<file path="src/rtl/barrel_pool_pkg.sv">
// Shared types and default geometry for the multi-barrel engine.
// Slot state codes, game FSM codes, roll direction, bus field widths.
package barrel_pool_pkg;

  typedef enum logic [1:0] {
    SLOT_IDLE   = 2'b00,
    SLOT_ROLL   = 2'b01,
    SLOT_FALL   = 2'b10,
    SLOT_FROZEN = 2'b11
  } slot_state_t;

  typedef enum logic [1:0] {
    GAME_STOP = 2'b00,
    GAME_RUN  = 2'b01,
    GAME_HALT = 2'b10
  } game_state_t;

  typedef enum logic {
    DIR_RIGHT = 1'b0,
    DIR_LEFT  = 1'b1
  } dir_t;

  // Per-slot field widths on the renderer buses.
  localparam int X_W = 10;
  localparam int Y_W = 9;
  localparam int A_W = 3;

  // Default geometry (pixels / ticks).
  localparam int DEF_N_BARRELS      = 4;
  localparam int DEF_SPAWN_INTERVAL = 120;
  localparam int DEF_SPAWN_X        = 32;
  localparam int DEF_Y_START        = 48;
  localparam int DEF_X_MIN          = 16;
  localparam int DEF_X_MAX          = 608;
  localparam int DEF_STEP_X         = 2;
  localparam int DEF_PLATFORM_PITCH = 64;
  localparam int DEF_FALL_STEP      = 4;
  localparam int DEF_Y_FLOOR        = 432;
  localparam int DEF_ANIM_DIV       = 4;

  // Counter width able to hold 0..n-1, never narrower than one bit.
  function automatic int width_of(input int n);
    return (n > 1) ? $clog2(n) : 1;
  endfunction

endpackage

</file>
<file path="src/rtl/barrel_pool_if.sv">
// Control and renderer bus of the barrel pool.
// master: game control + sprite renderer side; slave: the barrel_pool engine.
interface barrel_pool_if #(
  parameter int N_BARRELS = 4
);
  localparam int CNT_W = $clog2(N_BARRELS + 1);

  logic                   tick;
  logic                   start;
  logic                   over;
  logic [10*N_BARRELS-1:0] x_bus;
  logic [9*N_BARRELS-1:0]  y_bus;
  logic [2*N_BARRELS-1:0]  state_bus;
  logic [3*N_BARRELS-1:0]  anim_bus;
  logic [CNT_W-1:0]        active_count;
  logic                    spawn_pulse;

  modport master (
    output tick, start, over,
    input  x_bus, y_bus, state_bus, anim_bus, active_count, spawn_pulse
  );

  modport slave (
    input  tick, start, over,
    output x_bus, y_bus, state_bus, anim_bus, active_count, spawn_pulse
  );

endinterface

</file>
<file path="src/rtl/barrel_pool_slot.sv">
// One barrel slot: position, direction, state, animation frame and divider.
// Freeze beats everything; on a tick a despawn is resolved before a spawn,
// so a slot leaving the field can be re-used in the same update.
module barrel_pool_slot
  import barrel_pool_pkg::*;
#(
  parameter int SPAWN_X        = DEF_SPAWN_X,
  parameter int Y_START        = DEF_Y_START,
  parameter int X_MIN          = DEF_X_MIN,
  parameter int X_MAX          = DEF_X_MAX,
  parameter int STEP_X         = DEF_STEP_X,
  parameter int PLATFORM_PITCH = DEF_PLATFORM_PITCH,
  parameter int FALL_STEP      = DEF_FALL_STEP,
  parameter int Y_FLOOR        = DEF_Y_FLOOR,
  parameter int ANIM_DIV       = DEF_ANIM_DIV
) (
  input  logic            clk,
  input  logic            rst_n,
  input  logic            tick,
  input  logic            spawn,
  input  logic            freeze,
  input  logic            early_fall,
  output logic [X_W-1:0]  x,
  output logic [Y_W-1:0]  y,
  output slot_state_t     state,
  output logic [A_W-1:0]  anim,
  output logic            free,
  output slot_state_t     state_nxt
);

  localparam int DIV_W = width_of(ANIM_DIV);

  localparam logic [X_W-1:0]   XMIN     = X_W'(X_MIN);
  localparam logic [X_W-1:0]   XMAX     = X_W'(X_MAX);
  localparam logic [X_W-1:0]   XSTEP    = X_W'(STEP_X);
  localparam logic [X_W-1:0]   XSPAWN   = X_W'(SPAWN_X);
  localparam logic [Y_W-1:0]   YSTART   = Y_W'(Y_START);
  localparam logic [Y_W:0]     YFALL    = (Y_W+1)'(FALL_STEP);
  localparam logic [Y_W:0]     YFLOOR   = (Y_W+1)'(Y_FLOOR);
  localparam logic [Y_W:0]     YPITCH   = (Y_W+1)'(PLATFORM_PITCH);
  localparam logic [DIV_W-1:0] DIV_LAST = DIV_W'(ANIM_DIV - 1);

  dir_t             dir, dir_n;
  logic [DIV_W-1:0] div, div_n;
  logic [Y_W-1:0]   base, base_n;
  logic [X_W-1:0]   x_n, roll_x;
  logic [Y_W-1:0]   y_n;
  logic [A_W-1:0]   anim_n;
  logic [Y_W:0]     fall_y, land_y;
  logic             at_floor;

  // Candidate positions for this tick, saturated at the roll limits.
  assign roll_x   = (dir == DIR_LEFT)
                  ? ((x <= XMIN + XSTEP) ? XMIN : x - XSTEP)
                  : ((x >= XMAX - XSTEP) ? XMAX : x + XSTEP);
  assign fall_y   = {1'b0, y} + YFALL;
  assign land_y   = {1'b0, base} + YPITCH;
  assign at_floor = fall_y >= YFLOOR;

  // Slot is spawnable when idle or about to drop off the floor this tick.
  assign free = (state == SLOT_IDLE) || ((state == SLOT_FALL) && at_floor);

  // Next-state computation for the whole slot.
  always_comb begin
    // NOTE: every variable gets its hold value first, so no path leaves it unassigned and no latch is inferred.
    x_n       = x;
    y_n       = y;
    state_nxt = state;
    anim_n    = anim;
    div_n     = div;
    dir_n     = dir;
    base_n    = base;
    if (freeze) begin
      if (state != SLOT_IDLE) state_nxt = SLOT_FROZEN;
    end else if (tick) begin
      case (state)
        SLOT_ROLL: begin
          if (early_fall) begin
            state_nxt = SLOT_FALL;
            anim_n    = '1;
            base_n    = y;
          end else begin
            x_n = roll_x;
            if (roll_x == XMIN || roll_x == XMAX) begin
              state_nxt = SLOT_FALL;
              anim_n    = '1;
              base_n    = y;
            end else if (div == DIV_LAST) begin
              div_n  = '0;
              anim_n = anim + 1'b1;
            end else begin
              div_n = div + 1'b1;
            end
          end
        end
        SLOT_FALL: begin
          anim_n = '1;
          if (at_floor) begin
            state_nxt = SLOT_IDLE;
            x_n       = '0;
            y_n       = '0;
            anim_n    = '0;
            div_n     = '0;
            dir_n     = DIR_RIGHT;
          end else begin
            y_n = fall_y[Y_W-1:0];
            if (fall_y >= land_y) begin
              state_nxt = SLOT_ROLL;
              dir_n     = (dir == DIR_RIGHT) ? DIR_LEFT : DIR_RIGHT;
              div_n     = '0;
            end
          end
        end
        default: ;
      endcase
      if (spawn) begin
        x_n       = XSPAWN;
        y_n       = YSTART;
        state_nxt = SLOT_ROLL;
        dir_n     = DIR_RIGHT;
        anim_n    = '0;
        div_n     = '0;
        base_n    = YSTART;
      end
    end
  end

  // Slot registers; these drive the renderer buses directly.
  always_ff @(posedge clk or negedge rst_n) begin
    if (!rst_n) begin
      x     <= '0;
      y     <= '0;
      state <= SLOT_IDLE;
      anim  <= '0;
      div   <= '0;
      dir   <= DIR_RIGHT;
      base  <= '0;
    end else begin
      // NOTE: non-blocking assignments so every flop samples pre-edge values regardless of statement order.
      x     <= x_n;
      y     <= y_n;
      state <= state_nxt;
      anim  <= anim_n;
      div   <= div_n;
      dir   <= dir_n;
      base  <= base_n;
    end
  end

endmodule

</file>
<file path="src/rtl/barrel_pool.sv">
// Multi-barrel engine: game FSM, spawn timer, lowest-idle spawn priority,
// N barrel_pool_slot instances, active-slot popcount.
// Optional feature macro: BARREL_POOL_LADDER_EN (LFSR-driven ladder descents).
module barrel_pool
  import barrel_pool_pkg::*;
#(
  parameter int N_BARRELS      = DEF_N_BARRELS,
  parameter int SPAWN_INTERVAL = DEF_SPAWN_INTERVAL,
  parameter int SPAWN_X        = DEF_SPAWN_X,
  parameter int Y_START        = DEF_Y_START,
  parameter int X_MIN          = DEF_X_MIN,
  parameter int X_MAX          = DEF_X_MAX,
  parameter int STEP_X         = DEF_STEP_X,
  parameter int PLATFORM_PITCH = DEF_PLATFORM_PITCH,
  parameter int FALL_STEP      = DEF_FALL_STEP,
  parameter int Y_FLOOR        = DEF_Y_FLOOR,
  parameter int ANIM_DIV       = DEF_ANIM_DIV
) (
  input logic          clk,
  input logic          rst_n,
  barrel_pool_if.slave bus
);

  localparam int CNT_W = $clog2(N_BARRELS + 1);
  localparam int TMR_W = width_of(SPAWN_INTERVAL);
  localparam logic [TMR_W-1:0] TMR_LAST = TMR_W'(SPAWN_INTERVAL - 1);

  game_state_t          game;
  logic [TMR_W-1:0]     timer;
  logic                 freeze, spawn_ok, spawn_fire;
  logic [N_BARRELS-1:0] free, grant, early_fall;
  logic [CNT_W-1:0]     cnt_nxt;

  logic [X_W-1:0] sx [N_BARRELS];
  logic [Y_W-1:0] sy [N_BARRELS];
  logic [A_W-1:0] sa [N_BARRELS];
  slot_state_t    ss [N_BARRELS];
  slot_state_t    sn [N_BARRELS];

  // over in RUN freezes in the same update it is seen, ahead of any motion.
  assign freeze     = ((game == GAME_RUN) && bus.over) || (game == GAME_HALT);
  assign spawn_ok   = bus.tick && (game == GAME_RUN) && !bus.over && (timer == '0);
  assign spawn_fire = spawn_ok && (|free);

  // Game FSM and spawn timer; the timer wraps whether or not a spawn succeeds.
  always_ff @(posedge clk or negedge rst_n) begin
    if (!rst_n) begin
      game  <= GAME_STOP;
      timer <= '0;
    end else begin
      case (game)
        GAME_STOP: if (bus.start && !bus.over) game <= GAME_RUN;
        GAME_RUN: begin
          if (bus.over) game <= GAME_HALT;
          else if (bus.tick) timer <= (timer == TMR_LAST) ? '0 : timer + 1'b1;
        end
        default: ;
      endcase
    end
  end

  // Lowest-index free slot wins the spawn.
  always_comb begin
    logic found;
    found = 1'b0;
    grant = '0;
    for (int i = 0; i < N_BARRELS; i++) begin
      if (free[i] && !found) begin
        grant[i] = 1'b1;
        found    = 1'b1;
      end
    end
  end

  // Count of slots that will be non-idle after this clock.
  always_comb begin
    cnt_nxt = '0;
    for (int i = 0; i < N_BARRELS; i++)
      cnt_nxt = cnt_nxt + CNT_W'(sn[i] != SLOT_IDLE);
  end

  // Registered status outputs, aligned with the slot update they describe.
  always_ff @(posedge clk or negedge rst_n) begin
    if (!rst_n) begin
      bus.spawn_pulse  <= 1'b0;
      bus.active_count <= '0;
    end else begin
      bus.spawn_pulse  <= spawn_fire;
      bus.active_count <= cnt_nxt;
    end
  end

`ifdef BARREL_POOL_LADDER_EN
  localparam logic [X_W-1:0] XMIN = X_W'(X_MIN);
  localparam logic [X_W-1:0] XMAX = X_W'(X_MAX);
  logic [7:0] lfsr;

  // Ladder LFSR (x^8+x^6+x^5+x^4+1), advancing once per frame tick.
  always_ff @(posedge clk or negedge rst_n) begin
    if (!rst_n)        lfsr <= 8'hA5;
    else if (bus.tick) lfsr <= {lfsr[6:0], lfsr[7] ^ lfsr[5] ^ lfsr[4] ^ lfsr[3]};
  end
`endif

  for (genvar i = 0; i < N_BARRELS; i++) begin : g_slot
`ifdef BARREL_POOL_LADDER_EN
    // Ladder descent at every 64th x away from the roll limits.
    assign early_fall[i] = (lfsr[1:0] == 2'b00) && (sx[i][5:0] == 6'd0) &&
                           (sx[i] != XMIN) && (sx[i] != XMAX);
`else
    assign early_fall[i] = 1'b0;
`endif

    barrel_pool_slot #(
      .SPAWN_X        (SPAWN_X),
      .Y_START        (Y_START),
      .X_MIN          (X_MIN),
      .X_MAX          (X_MAX),
      .STEP_X         (STEP_X),
      .PLATFORM_PITCH (PLATFORM_PITCH),
      .FALL_STEP      (FALL_STEP),
      .Y_FLOOR        (Y_FLOOR),
      .ANIM_DIV       (ANIM_DIV)
    ) u_slot (
      .clk        (clk),
      .rst_n      (rst_n),
      .tick       (bus.tick),
      .spawn      (spawn_ok && grant[i]),
      .freeze     (freeze),
      .early_fall (early_fall[i]),
      .x          (sx[i]),
      .y          (sy[i]),
      .state      (ss[i]),
      .anim       (sa[i]),
      .free       (free[i]),
      .state_nxt  (sn[i])
    );

    assign bus.x_bus[X_W*i +: X_W]  = sx[i];
    assign bus.y_bus[Y_W*i +: Y_W]  = sy[i];
    assign bus.state_bus[2*i +: 2]  = ss[i];
    assign bus.anim_bus[A_W*i +: A_W] = sa[i];
  end

endmodule

</file>
<file path="src/flat_wrapper.sv">
// flat-port wrapper written by rule: the top's interface ports become plain ports
module barrel_pool_flat import barrel_pool_pkg::*;
#(
  parameter int N_BARRELS      = DEF_N_BARRELS,
  parameter int SPAWN_INTERVAL = DEF_SPAWN_INTERVAL,
  parameter int SPAWN_X        = DEF_SPAWN_X,
  parameter int Y_START        = DEF_Y_START,
  parameter int X_MIN          = DEF_X_MIN,
  parameter int X_MAX          = DEF_X_MAX,
  parameter int STEP_X         = DEF_STEP_X,
  parameter int PLATFORM_PITCH = DEF_PLATFORM_PITCH,
  parameter int FALL_STEP      = DEF_FALL_STEP,
  parameter int Y_FLOOR        = DEF_Y_FLOOR,
  parameter int ANIM_DIV       = DEF_ANIM_DIV
)
  (clk, rst_n, bus_tick, bus_start, bus_over, bus_x_bus, bus_y_bus, bus_state_bus, bus_anim_bus, bus_active_count, bus_spawn_pulse);
  barrel_pool_if #(.N_BARRELS(N_BARRELS)) bus_i ();
  input logic clk;
  input logic rst_n;
  input wire logic [$bits(bus_i.tick)-1:0] bus_tick;
  input wire logic [$bits(bus_i.start)-1:0] bus_start;
  input wire logic [$bits(bus_i.over)-1:0] bus_over;
  output wire logic [$bits(bus_i.x_bus)-1:0] bus_x_bus;
  output wire logic [$bits(bus_i.y_bus)-1:0] bus_y_bus;
  output wire logic [$bits(bus_i.state_bus)-1:0] bus_state_bus;
  output wire logic [$bits(bus_i.anim_bus)-1:0] bus_anim_bus;
  output wire logic [$bits(bus_i.active_count)-1:0] bus_active_count;
  output wire logic [$bits(bus_i.spawn_pulse)-1:0] bus_spawn_pulse;
  assign bus_i.tick = bus_tick;
  assign bus_i.start = bus_start;
  assign bus_i.over = bus_over;
  assign bus_x_bus = bus_i.x_bus;
  assign bus_y_bus = bus_i.y_bus;
  assign bus_state_bus = bus_i.state_bus;
  assign bus_anim_bus = bus_i.anim_bus;
  assign bus_active_count = bus_i.active_count;
  assign bus_spawn_pulse = bus_i.spawn_pulse;
  barrel_pool #(.N_BARRELS(N_BARRELS), .SPAWN_INTERVAL(SPAWN_INTERVAL), .SPAWN_X(SPAWN_X), .Y_START(Y_START), .X_MIN(X_MIN), .X_MAX(X_MAX), .STEP_X(STEP_X), .PLATFORM_PITCH(PLATFORM_PITCH), .FALL_STEP(FALL_STEP), .Y_FLOOR(Y_FLOOR), .ANIM_DIV(ANIM_DIV)) u_core (.clk(clk), .rst_n(rst_n), .bus(bus_i));
endmodule
</file>
<file path="config.mk">
export PLATFORM = ihp-sg13g2
export DESIGN_NAME = barrel_pool_flat
export DESIGN_NICKNAME = d
export VERILOG_FILES = /design/src/rtl/barrel_pool_pkg.sv /design/src/rtl/barrel_pool_if.sv /design/src/rtl/barrel_pool_slot.sv /design/src/rtl/barrel_pool.sv /design/src/flat_wrapper.sv
export SDC_FILE = /design/constraint.sdc
export NUM_CORES = 1
export LEC_CHECK = 0
export BUFFER_PORTS_ARGS = -buffer_cell sg13g2_buf_2
export CORE_UTILIZATION = 35
export CTS_CLUSTER_DIAMETER = 80
export DETAILED_ROUTE_END_ITERATION = 10
export PLACE_DENSITY = 0.48
export SLEW_MARGIN = 20
export SYNTH_ARGS = -nofsm -noshare
export SYNTH_HDL_FRONTEND = slang
export SYNTH_SLANG_ARGS = --single-unit
</file>
<file path="constraint.sdc">
create_clock -name clk -period 3.3 [get_ports clk]
set_clock_uncertainty 0.1 [all_clocks]
set_input_delay 0.33 -clock clk [delete_from_list [all_inputs] [get_ports clk]]
set_output_delay 0.33 -clock clk [all_outputs]
set_load 0.1 [all_outputs]
</file>
# Word level (Yosys, flattened, before mapping)
# Index checks and enable logic that the tools add are counted.
word_totals:
  reg_bits: 157
  out_inout_bits: 100
  wordCells: 365
classes:
  addsub: 28
  order_cmp: 16
  eq_ne: 41
  n_mux: 154
  bitwise_logic: 2
  reduce_logical: 92
ops:
  columns: ["operator", "n"]
  rows:
  - ["9-bit 2-to-1 mux", 24]
  - ["10-bit 2-to-1 mux", 20]
  - ["2-bit 2-to-1 mux", 50]
  - ["10-bit case mux with 2 select lines", 4]
  - ["4-bit AND reduction", 16]
  - ["3-bit 2-to-1 mux", 16]
  - ["2-bit nonzero test", 21]
  - ["10-bit by 2-bit adder with 10-bit output (second input constant)", 4]
  - ["9-bit by 3-bit adder with 10-bit output (second input constant)", 4]
  - ["9-bit by 7-bit adder with 10-bit output (second input constant)", 4]
  - ["10-bit equality test (second input constant)", 4]
  - ["10-bit by 5-bit equality test with 1-bit output (second input constant)", 4]
  - ["10-bit >= comparator", 4]
  - ["10-bit >= comparator (second input constant)", 4]
  - ["10-bit by 9-bit >= comparator with 1-bit output (second input constant)", 4]
  - ["10-bit by 5-bit <= comparator with 1-bit output (second input constant)", 4]
  - ["10-bit by 2-bit subtractor with 10-bit output (second input constant)", 4]
  - ["2-bit case mux with 2 select lines", 9]
  - ["1-bit 2-to-1 mux", 26]
  - ["3-bit inequality test (second input constant)", 8]
  - ["3-bit case mux with 2 select lines", 4]
  - ["3-bit nonzero test", 8]
  - ["5-bit AND reduction", 4]
  - ["2-bit equality test (second input constant)", 9]
  - ["other kinds (20)", 74]

# Logic depth before layout (Yosys ltp)
# Gate-level depths: netlist of run 1.
logic_depth:
  depth_word: 20
  depth_mapped: 15
  mapped_depth_nobuf: 10

# By module
# From an unflattened synthesis of run 1, not the netlist that was laid out.
hier_totals:
  cells_unflattened: 1519
  hier_area_um2: 20082.9
by_module_without_submodules:
  columns: ["mod", "instances", "cells_per_inst", "area_per_inst_um2", "seq_area_each_um2"]
  rows:
  - ["barrel_pool_slot at u_core.g_slot[1].u_slot ...", 2, 371, 4774.8, 1616.6]
  - ["barrel_pool_slot at u_core.g_slot[3].u_slot", 1, 351, 4664.2, 1616.6]
  - ["barrel_pool_slot at u_core.g_slot[0].u_slot", 1, 353, 4609.8, 1616.6]
  - ["barrel_pool", 1, 73, 1259.2, 636.9]

# Worst setup path after synthesis of run 1
# Ideal clock, no wire load.
synth_path:
  path_type: "register -> register"
  startpoint: "reg u_core.g_slot[2].u_slot.x[2]"
  endpoint: "reg u_core.bus.active_count[1] (netlist name)"
  t_arrival_ns: 2.264
  setup_slack_ns: 0.816
  path_stages_with_launch: 13
  n_path_buf: 2
  path_cell_list: "dfrbpq_1 -> buf_16 -> nor4_2 -> nand4_1 -> a221oi_1 -> and3_1 -> o21ai_1 -> a221oi_1 -> buf_2 -> nand3_1 -> a221oi_1 -> nand3b_1 -> and4_1"
synth_between:
  elab_chain_len: 13
  elab_cells_between_ends: 18
synth_lines:
  columns: ["element", "line", "text"]
  rows:
  - ["start, declared", "barrel_pool_slot.sv:23", "output logic [X_W-1:0] x,"]
  - ["start signal, assigned", "barrel_pool_slot.sv:140", "x <= x_n;"]
  - ["10-bit by 2-bit adder with 10-bit output (tied with other cells)", "barrel_pool_slot.sv:55", ": ((x >= XMAX - XSTEP) ? XMAX : x + XSTEP);"]
  - ["10-bit 2-to-1 mux, on equally long branches", "barrel_pool_slot.sv:55, barrel_pool_slot.sv:54", null]
  - ["10-bit 2-to-1 mux (*)", "barrel_pool_slot.sv:54", "? ((x <= XMIN + XSTEP) ? XMIN : x - XSTEP)"]
  - ["10-bit by 5-bit equality test with 1-bit output / 10-bit equality test (equally long branches)", "barrel_pool_slot.sv:84", "if (roll_x == XMIN || roll_x == XMAX) begin"]
  - ["1-bit logical OR (*)", "barrel_pool_slot.sv:84", null]
  - ["2-bit 2-to-1 mux (*)", "barrel_pool_slot.sv:84", null]
  - ["2-bit case mux with 2 select lines (*)", "barrel_pool_slot.sv:76", "case (state)"]
  - ["2-bit 2-to-1 mux (*)", "barrel_pool_slot.sv:116", "if (spawn) begin"]
  - ["2-bit 2-to-1 mux (*)", "barrel_pool_slot.sv:75", "end else if (tick) begin"]
  - ["2-bit 2-to-1 mux (*)", "barrel_pool_slot.sv:73", "if (freeze) begin"]
  - ["2-bit nonzero test (*)", "barrel_pool.sv:79", "cnt_nxt = cnt_nxt + CNT_W'(sn[i] != SLOT_IDLE);"]
  - ["3-bit by 1-bit adder with 3-bit output (*) (2 in series)", "barrel_pool.sv:79", null]
  - ["net u_core.cnt_nxt[1]", "barrel_pool.sv:32", "logic [CNT_W-1:0] cnt_nxt;"]
# The timed path passes the listed nets; every way through them passes the cells marked *.
# A chain may end at the register's enable or synchronous reset.

# Final worst setup path of run 1
layout_path:
  startpoint: "reg u_core.g_slot[3].u_slot.x[4]"
  endpoint: "reg u_core.g_slot[3].u_slot.base[4]"
layout_between:
  elab_chain_len: 7
  elab_cells_between_ends: 12
layout_lines:
  columns: ["element", "line", "text"]
  rows:
  - ["start, declared", "barrel_pool_slot.sv:23", null]
  - ["start signal, assigned", "barrel_pool_slot.sv:140", null]
  - ["10-bit by 2-bit adder with 10-bit output (tied with other cells)", "barrel_pool_slot.sv:55", null]
  - ["10-bit 2-to-1 mux, on equally long branches", "barrel_pool_slot.sv:55, barrel_pool_slot.sv:54", null]
  - ["10-bit 2-to-1 mux (*)", "barrel_pool_slot.sv:54", null]
  - ["10-bit by 5-bit equality test with 1-bit output / 10-bit equality test (equally long branches)", "barrel_pool_slot.sv:84", null]
  - ["1-bit logical OR (*)", "barrel_pool_slot.sv:84", null]
  - ["2-bit nonzero test (no source line) (*)", null, null]
  - ["4-bit AND reduction (no source line) (*)", null, null]
  - ["end signal, assigned", "barrel_pool_slot.sv:146", "base <= base_n;"]
  - ["end, declared", "barrel_pool_slot.sv:45", "logic [Y_W-1:0] base, base_n;"]
# Every way passes the cells marked *; elsewhere a longest branch is shown, timed or not.

==> results.yml, run 1 <==
run_status:
  outcome: "finished, violations left"
  violations: "max-fanout violations"
logic_synthesis:
  synth-seq-cells: 141
  synth.distinct_cells: 35
  synthCells: 1504
  yosysSeqAreaShare_pct: 35.36
  syn_area_per_cell_um2: 12.99
  yosysWarnings: 1
  synth_area_mm2: 0.01954
  ys.flop_type: "dfrbpq_1"
global_routing:
  grt_util_all_layers_pct: 7.988
  grt_antenna_before_repair: 0
  gr-total-overflow: 0
  grt_pass1_vias: 10860
  grt_max_degree: 17
  grt_pass1_wl_um: 71160
cts:
  cts.clk_slew.worst_paths_ns: 0.03
  numCtsBuffers: 49
  htreeDepth: 5
  post-cts-setup-buffers: 0
  root_buffer: "buf_8"
  clock_path_buffers: 3
  cts_hold_buf: 0
  cts.sinks: 141
  cts_tree: "built"
  clock_latency_ns: 0.37
  cts-resized-gates: 0
critical_path:
  cpMaxStageDelayCell: "a221oi_1"
  cp_common_cell: "a221oi_1"
  path_buf_inv: 1
  r2r_start: "u_core.g_slot[3].u_slot.x[4]"
  r2r_slack_ns: 0.54
  path_delay_family: "compound AO/OA/AOI/OAI gates"
  r2r_end: "u_core.g_slot[3].u_slot.base[4]"
  crit_chain: "nand4_1, a221oi_1, nor2_1, nor4_1, o21ai_1, a221oi_1, nand2_1, a21oi_1, buf_1, mux2_1"
  cp.arrival_ns: 2.91
  criticalPathCategory: "reg2reg"
  rr_worst_depth: 10
  crit_start: "u_core.g_slot[3].u_slot.x[4]"
  cp.required_ns: 3.45
  cp-endpoint: "u_core.g_slot[3].u_slot.base[4]"
  cp.depth: 10
  worst_setup_path_start_kind: "flop"
  max_stage_delay_ns: 0.47
  crit_fanout: 8
  cp-end-kind: "flop"
routing:
  routed_wl_um: 45130
  drc: 0
  vias: 10779
  routedWlPerCell_um: 27.67
  wl_metal4_um: 851
  vias_per_cell: 6.609
  metal3_length_um: 20660
  dr.pass1.iters: 4
  drt_iter0_drc: 474
  drtAntennaViolNets: 0
  metal2Wirelength_um: 23620
cells_and_area:
  nFillCells: 3648
  multi_input_area_mm2: 0.01092
  drive_gt1_share_pct: 9.503
  final_nets: 1625
  num_antenna_cells: 0
  fin_cells: 1631
  area_growth_pct: 10.98
  seq_area_mm2: 0.006907
worst_hold_path:
  worstHoldPathCells: 3
  hold_class: "in2reg"
timing:
  final_hold_viol_count: 0
  fin_crit_sh_pct: 83.56
  timing.setup.tns_ns: 0
  drv_slew: 0
  rsz0062_at_grt: "no"
  relSlewSlack_pct: 77.37
  drv_fanout: 1
  setup_violations: 0
  fmaxAchievable_mhz: 362.6
  holdWs_ns: 0.06865
  tightest_slew_ns: 0.5675
  finalCriticalPeriod_ns: 2.758
  fin_ws_ns: 0.5425
floorplanning:
  row_count: 62
  die-height_um: 271.3
  die_w_um: 271.3
  initial_core_util_pct: 35.37
  coreArea_mm2: 0.05523
  ios: 105
  design.die.area_mm2: 0.07358
  taps: 0
place:
  gp_congestion: 0.4715
  post-dp-hpwl_um: 34630
  portBuffers: 96
  placed_cells: 1569
  dp_slack_ns: 0.5519
flow_run:
  drv_cap: 0
pwr:
  vdd_drop_max_uv: 8648
  power_density_mw_per_mm2: 343.8
  leakage_nw: 2174
kinds of logic (layout without fill, tap and decap cells):
family                    count (synthesis)  count (layout)  share of synthesized area [%]
and+or+nand+nor                         617             617                          28.21
AOI/OAI and AO/OA                       453             453                          23.73
buffers and inverters                   245             365                          8.693
xor gates and xnor gates                 21              21                          1.560
other                                     1               8                        0.03715
DFF                                     141             141                          35.36
muxes                                    26              26                          2.415
metrics by stage:
| step | utilization [%] | cell area (um^2) | total power, mW |
|---|---|---|---|
| floorplan | - | 19590 | 4.809 |
| global placement | 36.40 | 20110 | 5.363 |
| detailed placement | 36.40 | 20110 | 5.360 |
| CTS | 39.26 | 21680 | 7.488 |
| global route | 39.26 | 21680 | 7.801 |
| finish | 39.26 | 21680 | 7.454 |
routing by layer:
layer / track usage, % / vias up / part of all wire [%]
Metal5: 0 / - / 0
Metal4: 0 / 0 / 1.9
Metal3: 13.21 / 179 / 46
Metal2: 19.30 / 5012 / 52
Metal1: - / 5588 / -
power by group:
part           switching [mW]  internal (mW)
Clock                   0.662           1.45
Combinational            1.78          0.662
Sequential              0.234           2.67
cell type report:
type	instances	share of cell area (%)
inverter	90	2.268
tie	8	0.2678
clock buffer	49	6.937
timing repair buffer	213	7.958
multi-input combinational	1117	50.39
sequential	141	31.86
clock inverter	13	0.3264
cell usage in the layout, fill, tap and decap left out, types with 18 or more instances in the layout:
cell type  instances
a21o_1            55
a21oi_1          126
a221oi_1          47
a22oi_1           37
and2_1            48
buf_1            114
buf_2             99
buf_8             33
dfrbpq_1         141
inv_1            102
mux2_1            26
nand2_1          143
nand2b_1          37
nand3_1           59
nand3b_1          18
nand4_1           21
nor2_1           109
nor2b_1           39
nor3_1            54
nor4_1            23
o21ai_1          187
or2_1             23
state kept, by name (all words and copies together), names as in the netlist:
register	flops
u_core.g_slot.u_slot.div	8
u_core.bus.spawn_pulse	1
u_core.bus.active_count	3
u_core.g_slot.u_slot.y	28
u_core.timer	7
u_core.g_slot.u_slot.x	40
u_core.game	2
u_core.g_slot.u_slot.anim	12
u_core.g_slot.u_slot.base	28
u_core.g_slot.u_slot.dir	4
u_core.g_slot.u_slot.state	8
worst min-delay path: stages:
cell and delay, ns:
buf_2 0.08, nand2b_1 0.04, a21oi_1 0.05
Yosys cell counts, types with 18 or more instances:
library cell | count | share of area (%)
nand4_1 | 21 | 1.2
buf_1 | 141 | 5.2
nand2b_1 | 37 | 1.7
o21ai_1 | 187 | 8.7
nand3b_1 | 18 | 1.2
a21o_1 | 55 | 3.6
a21oi_1 | 126 | 5.9
nand3_1 | 59 | 2.7
or2_1 | 23 | 1.1
nor2b_1 | 39 | 1.8
a22oi_1 | 37 | 2.1
inv_1 | 89 | 2.5
and2_1 | 48 | 2.2
nand2_1 | 143 | 5.3
nor4_1 | 23 | 1.3
a221oi_1 | 47 | 3.5
nor2_1 | 109 | 4.0
nor3_1 | 54 | 2.5
dfrbpq_1 | 141 | 35
mux2_1 | 26 | 2.4
worst min path at each step:
stage	from	to
2_1_floorplan	u_core.timer[2]	u_core.timer[2]
3_3_place_gp	u_core.timer[2]	u_core.timer[2]
3_5_place_dp	u_core.timer[2]	u_core.timer[2]
4_1_cts	bus_start	u_core.game[0]
5_1_grt	bus_start	u_core.game[0]
6_report	bus_start	u_core.game[0]
No activity file was read; power rests on OpenSTA's default activity.
==> inputs of run 2 (changes only) <==
--- a/config.mk
+++ b/config.mk
@@ -9,7 +9,7 @@
 export CORE_UTILIZATION = 35
 export CTS_CLUSTER_DIAMETER = 80
 export DETAILED_ROUTE_END_ITERATION = 10
-export PLACE_DENSITY = 0.48
+export PLACE_DENSITY = 0.5
 export SLEW_MARGIN = 20
 export SYNTH_ARGS = -nofsm -noshare
 export SYNTH_HDL_FRONTEND = slang
==> constraint.sdc (replaced) <==
create_clock -name clk -period 2.4 [get_ports clk]
set_clock_uncertainty 0.1 [all_clocks]
set_input_delay 0.24 -clock clk [delete_from_list [all_inputs] [get_ports clk]]
set_output_delay 0.24 -clock clk [all_outputs]
set_load 0.1 [all_outputs]
==> results.yml, run 2 (synthesized netlist as in run 1, its figures left out) <==
pwr:
  power_density_mw_per_mm2: 463.7
  leakage_nw: 2154
  clockPowerShare_pct: 28.2
  p_sw_share_pct: 35.72
  vdd_drop_max_uv: 5473
  pwr-share-comb_pct: 33.2
  seqPwrFrac_pct: 38.6
  intPower_mw: 6.630
  total_power_mw: 10.32
  power_switching_mw: 3.685
global_routing:
  grt_max_degree: 17
  grt_pass1_vias: 11199
  grt_util_all_layers_pct: 8.044
  gr-total-overflow: 0
  grt_antenna_before_repair: 0
  grt_pass1_wl_um: 71740
timing:
  holdWs_ns: 0.05449
  rsz0062_at_grt: "yes"
  fmaxAchievable_mhz: 444.3
  fin_ws_ns: 0.1494
  fin_crit_sh_pct: 93.77
  finalCriticalPeriod_ns: 2.251
  timing.setup.tns_ns: 0
  final_hold_viol_count: 0
  relSlewSlack_pct: 81.57
  drv_slew: 0
  tightest_slew_ns: 0.4621
  setup_violations: 0
  drv_fanout: 1
critical_path:
  worst_setup_path_start_kind: "flop"
  r2r_slack_ns: 0.15
  cp-end-kind: "flop"
  cp.arrival_ns: 2.40
  r2r_end: "u_core.bus.active_count[1]"
  criticalPathCategory: "reg2reg"
  rr_worst_depth: 11
  r2r_start: "u_core.g_slot[2].u_slot.x[2]"
  cp.required_ns: 2.55
  crit_chain: "nor4_2, nand4_1, a221oi_1, and3_1, o21ai_1, a221oi_1, nand3_1, a221oi_1, buf_2, nand3b_1, and4_1"
  cpMaxStageDelayCell: "a221oi_1"
  max_stage_delay_ns: 0.27
  cp_common_cell: "a221oi_1"
  crit_fanout: 7
floorplanning:
  design.die.area_mm2: 0.07358
  initial_core_util_pct: 35.37
  ios: 105
  coreArea_mm2: 0.05523
  taps: 0
  row_count: 62
  die_w_um: 271.3
  die-height_um: 271.3
cts:
  htreeDepth: 5
  root_buffer: "buf_8"
  cts_tree: "built"
  cts.clk_slew.worst_paths_ns: 0.03
  clock_path_buffers: 3
  numCtsBuffers: 49
  cts.sinks: 141
  clock_latency_ns: 0.37
cells_and_area:
  seq_area_mm2: 0.006927
  largest_reg_flops: 40
  regMostFlops: "u_core.g_slot.u_slot.x"
  fin_cells: 1694
  nFillCells: 3589
  mostFrequentLayoutCells: "187 x o21ai_1, 160 x buf_1, 141 x nand2_1, 130 x dfrbpq_1, 124 x a21oi_1"
  num_antenna_cells: 0
  reg.largest.list: "u_core.g_slot.u_slot.x: 40 flops, u_core.g_slot.u_slot.base: 28 flops, u_core.g_slot.u_slot.y: 28 flops"
  multi_input_area_mm2: 0.01094
  area_growth_pct: 13.87
  final_common_cell: "o21ai_1"
  final_util_pct: 40.28
  finalInstanceArea_mm2: 0.02225
  drive_gt1_share_pct: 10.92
  final_nets: 1686
flow_run:
  drv_cap: 0
routing:
  metal3_length_um: 20400
  dr.max_layer_used: "Metal4"
  metal2Wirelength_um: 24220
  routed_wl_um: 45500
  dr.pass1.iters: 4
  drc: 0
  drt_iter0_drc: 626
  wl_metal4_um: 887
  vias_per_cell: 6.527
  routedWlPerCell_um: 26.86
  drtAntennaViolNets: 0
  vias: 11057
place:
  dp_slack_ns: -0.02285
  placed_cells: 1615
  gp_congestion: 0.4771
  portBuffers: 96
  place_area_mm2: 0.02048
  post-dp-hpwl_um: 35020
worst_hold_path:
  hold_class: "in2async"
run_status:
  outcome: "finished, violations left"
  violations: "max-fanout violations"
[run 2: area by class of cell]
cell class	instances	share of cell area, %
clock inverter	13	0.3181
clock buffer	51	6.826
multi-input combinational	1117	49.19
sequential	141	31.14
timing repair buffer	274	10.06
inverter	90	2.210
tie	8	0.2610
[run 2: how the worst max path moves through the flow]
stage / startpoint / endpoint / slack (ns) / cells after the start
6_report: u_core.g_slot[2].u_slot.x[2] / u_core.bus.active_count[1] / 0.15 / 11
5_1_grt: u_core.g_slot[3].u_slot.x[1] / u_core.g_slot[3].u_slot.anim[2] / -0.03 / 12
4_1_cts: u_core.g_slot[3].u_slot.x[2] / u_core.g_slot[3].u_slot.anim[2] / 0.09 / 12
3_5_place_dp: u_core.g_slot[2].u_slot.x[2] / u_core.bus.active_count[0] / -0.02 / 10
3_3_place_gp: u_core.g_slot[2].u_slot.x[2] / u_core.bus.active_count[0] / 0.06 / 10
2_1_floorplan: u_core.g_slot[3].u_slot.x[4] / u_core.g_slot[3].u_slot.anim[2] / 0.002 / 14
[run 2: worst max-delay path: cells and delay by family (launching register included)]
family	cells	cell delay, ns
flops	1	0.21
simple gates	6	0.93
buf+inv	1	0.13
compound gates	4	0.77
[run 2: power by group through the flow]
stage | clock [mW] | sequential [mW] | combinational (mW)
2_1_floorplan | 0 | 4.96 | 1.66
3_3_place_gp | 0 | 4.01 | 3.41
3_5_place_dp | 0 | 4.02 | 3.41
4_1_cts | 2.94 | 3.99 | 3.42
5_1_grt | 3.07 | 4.04 | 3.70
6_report | 2.91 | 3.98 | 3.43
[run 2: repair_timing]
action | 4_1_cts | 5_1_grt
hold buffers | 3 | 0
setup buffers | 1 | 11
endpoints found under the setup margin | 2 | 36
resized for setup | 0 | 7
hold endpoints to repair | 3 | 0
pin swaps | 1 | 8
[run 2: metal layers]
metal   global-route usage [%]  vias to the layer above
Metal1                       -                     5714
Metal2                   19.65                     5174
Metal3                   13.11                      169
Metal4                 0.02923                        0
Metal5                       0                        -
==> inputs of run 3 (changes only) <==
--- a/config.mk
+++ b/config.mk
@@ -5,6 +5,7 @@
 export SDC_FILE = /design/constraint.sdc
 export NUM_CORES = 1
 export LEC_CHECK = 0
+export ABC_AREA = 1
 export BUFFER_PORTS_ARGS = -buffer_cell sg13g2_buf_2
 export CORE_UTILIZATION = 35
 export CTS_CLUSTER_DIAMETER = 80
==> results.yml, run 3 <==
run_status:
  outcome: "finished, violations left"
  violations: "max-fanout violations"
routing:
  vias_per_cell: 5.688
  drt_iter0_drc: 367
  dr.pass1.iters: 4
  metal3_length_um: 16870
  routed_wl_um: 36610
  wl_metal4_um: 399
  vias: 9271
  drc: 0
  routedWlPerCell_um: 22.46
  metal2Wirelength_um: 19330
  drtAntennaViolNets: 0
  dr.max_layer_used: "Metal4"
floorplanning:
  die_w_um: 256.3
  ios: 105
  die-height_um: 256.3
  coreArea_mm2: 0.04841
  taps: 0
  design.die.area_mm2: 0.06571
  row_count: 58
  initial_core_util_pct: 35.42
cts:
  numCtsBuffers: 49
  root_buffer: "buf_8"
  clock_latency_ns: 0.37
  cts.clk_slew.worst_paths_ns: 0.03
  cts_tree: "built"
  clock_path_buffers: 3
  htreeDepth: 5
  cts.sinks: 141
critical_path:
  cp.arrival_ns: 2.35
  r2r_slack_ns: 0.20
  criticalPathCategory: "reg2reg"
  cp-end-kind: "flop"
  r2r_end: "u_core.g_slot[0].u_slot.dir"
  crit_fanout: 7
  cp.required_ns: 2.54
  worst_setup_path_start_kind: "flop"
  rr_worst_depth: 19
  r2r_start: "u_core.g_slot[0].u_slot.y[4]"
pwr:
  vdd_drop_max_uv: 7836
  leakage_nw: 1831
  power_density_mw_per_mm2: 512.2
logic_synthesis:
  synth_area_mm2: 0.01715
  synthCells: 1370
  yosysSeqAreaShare_pct: 40.28
  synth_top_area_cell: "dfrbpq_1"
  netlist.area_leader.share_pct: 40.28
  yosysWarnings: 1
  synth.distinct_cells: 31
  syn_area_per_cell_um2: 12.52
  synth-seq-cells: 141
  synth_common_cells: "270 x nand2_1, 190 x inv_1, 161 x o21ai_1"
  ys.flop_type: "dfrbpq_1"
  synthMostInstantiatedCell: "nand2_1"
  synthTopCellsByArea: "dfrbpq_1 40%, nand2_1 11%, o21ai_1 8.5%"
timing:
  relSlewSlack_pct: 86.60
  drv_slew: 0
  drv_fanout: 1
  fmaxAchievable_mhz: 454.2
  fin_crit_sh_pct: 91.74
  final_hold_viol_count: 0
  rsz0062_at_grt: "yes"
  setup_violations: 0
  finalCriticalPeriod_ns: 2.202
  timing.setup.tns_ns: 0
  tightest_slew_ns: 0.3360
place:
  post-dp-hpwl_um: 28590
  portBuffers: 96
  place_area_mm2: 0.01842
  gp_congestion: 0.4769
cells_and_area:
  mostFrequentLayoutCells: "261 x nand2_1, 201 x inv_1, 161 x o21ai_1, 136 x nand3_1, 132 x dfrbpq_1"
  area_growth_pct: 19.30
  final_util_pct: 42.26
  largest_reg_flops: 40
  final_common_cell: "nand2_1"
  nFillCells: 3148
  final_nets: 1624
  finalInstanceArea_mm2: 0.02046
  regMostFlops: "u_core.g_slot.u_slot.x"
  reg.largest.list: "u_core.g_slot.u_slot.x: 40 flops, u_core.g_slot.u_slot.base: 28 flops, u_core.g_slot.u_slot.y: 28 flops"
  num_antenna_cells: 0
  drive_gt1_share_pct: 15.09
global_routing:
  grt_max_degree: 17
  grt_antenna_before_repair: 0
  grt_pass1_vias: 9476
  grt_util_all_layers_pct: 7.382
  grt_pass1_wl_um: 58260
  gr-total-overflow: 0
worst_hold_path:
  hold_class: "in2async"
flow_run:
  drv_cap: 0
run 3: changes by cell type after synthesis, sizes merged, moves of 26 or more:
cell / change
inv: +108
and2: -42
a21o: -44
nor3: -37
nor2: +42
a21oi: -36
o21ai: -26
a221oi: -47
nand3: +77
mux2: -26
buf: -109
xnor2: +26
a22oi: -27
nand2: +136
run 3: kinds of logic after synthesis:
family	after synthesis	synth area share, %
compound gates	273	14.85
buf+inv	244	9.206
xor+xnor	48	4.063
other cells	1	0.04232
flops	141	40.28
simple gates	663	31.55
run 3: metal layers:
metal | up-vias | global-route usage (%)
Metal1 | 5034 | -
Metal2 | 4167 | 17.64
Metal3 | 70 | 12.38
Metal4 | 0 | 0
Metal5 | - | 0
run 3: worst max path at each step:
stage / startpoint / cells past startpoint / slack [ns] / end
after global routing: u_core.g_slot[0].u_slot.x[2] / 20 / -0.06 / u_core.bus.active_count[1]
final: u_core.g_slot[0].u_slot.y[4] / 19 / 0.20 / u_core.g_slot[0].u_slot.dir
after floorplan: u_core.g_slot[0].u_slot.y[2] / 20 / 0.02 / u_core.g_slot[0].u_slot.x[2]
after CTS: u_core.g_slot[1].u_slot.x[2] / 21 / 0.02 / u_core.bus.active_count[1]
after detailed placement: u_core.g_slot[1].u_slot.x[1] / 21 / 0.04 / u_core.bus.active_count[1]
after global placement: u_core.g_slot[1].u_slot.x[1] / 20 / 0.06 / u_core.bus.active_count[0]
run 3: timing repair:
action,4_1_cts,5_1_grt
setup buffers,0,31
hold endpoints to repair,2,0
endpoints found under the setup margin,0,95
hold buffers,3,0
gates resized for setup,0,50
run 3: per-stage QoR:
stage / cells / hold WS, ns / setup WS, ns / power, mW
global route: 1630 / 0.07281 / -0.06381 / 11.04
floorplan: 1377 / 0.1712 / 0.02143 / 6.811
CTS: 1599 / 0.07234 / 0.02197 / 10.49
global placement: 1534 / 0.1834 / 0.05941 / 7.571
finish: 1630 / 0.06526 / 0.1982 / 10.48
detailed placement: 1534 / 0.1901 / 0.04001 / 7.563
run 3: worst max-delay path, stage by stage (launching register included):
cell	delay (ns)
dfrbpq_1	0.22
inv_1	0.08
nor2_2	0.07
nand3_1	0.12
buf_1	0.12
nand2_2	0.05
nand3_1	0.07
nand2_1	0.07
inv_2	0.06
nand2_1	0.07
nand2_1	0.08
buf_1	0.10
nand2_1	0.07
inv_2	0.05
buf_1	0.14
nor2_1	0.29
inv_1	0.08
o21ai_1	0.13
nand2_1	0.07
o21ai_1	0.04
run 3: cell type report:
cell class,count,area [um^2],area share (%)
multi-input combinational,984,8784,42.94
sequential,141,6924,33.84
timing repair buffer,237,2014,9.845
clock buffer,49,1504,7.353
inverter,198,1103,5.392
clock inverter,13,70.76,0.3459
tie,8,58.06,0.2838
run 3: where the power goes:
| part | switching (mW) | internal (mW) |
|---|---|---|
| clock network | 0.880 | 1.99 |
| registers | 0.312 | 3.76 |
| logic | 2.51 | 1.02 |
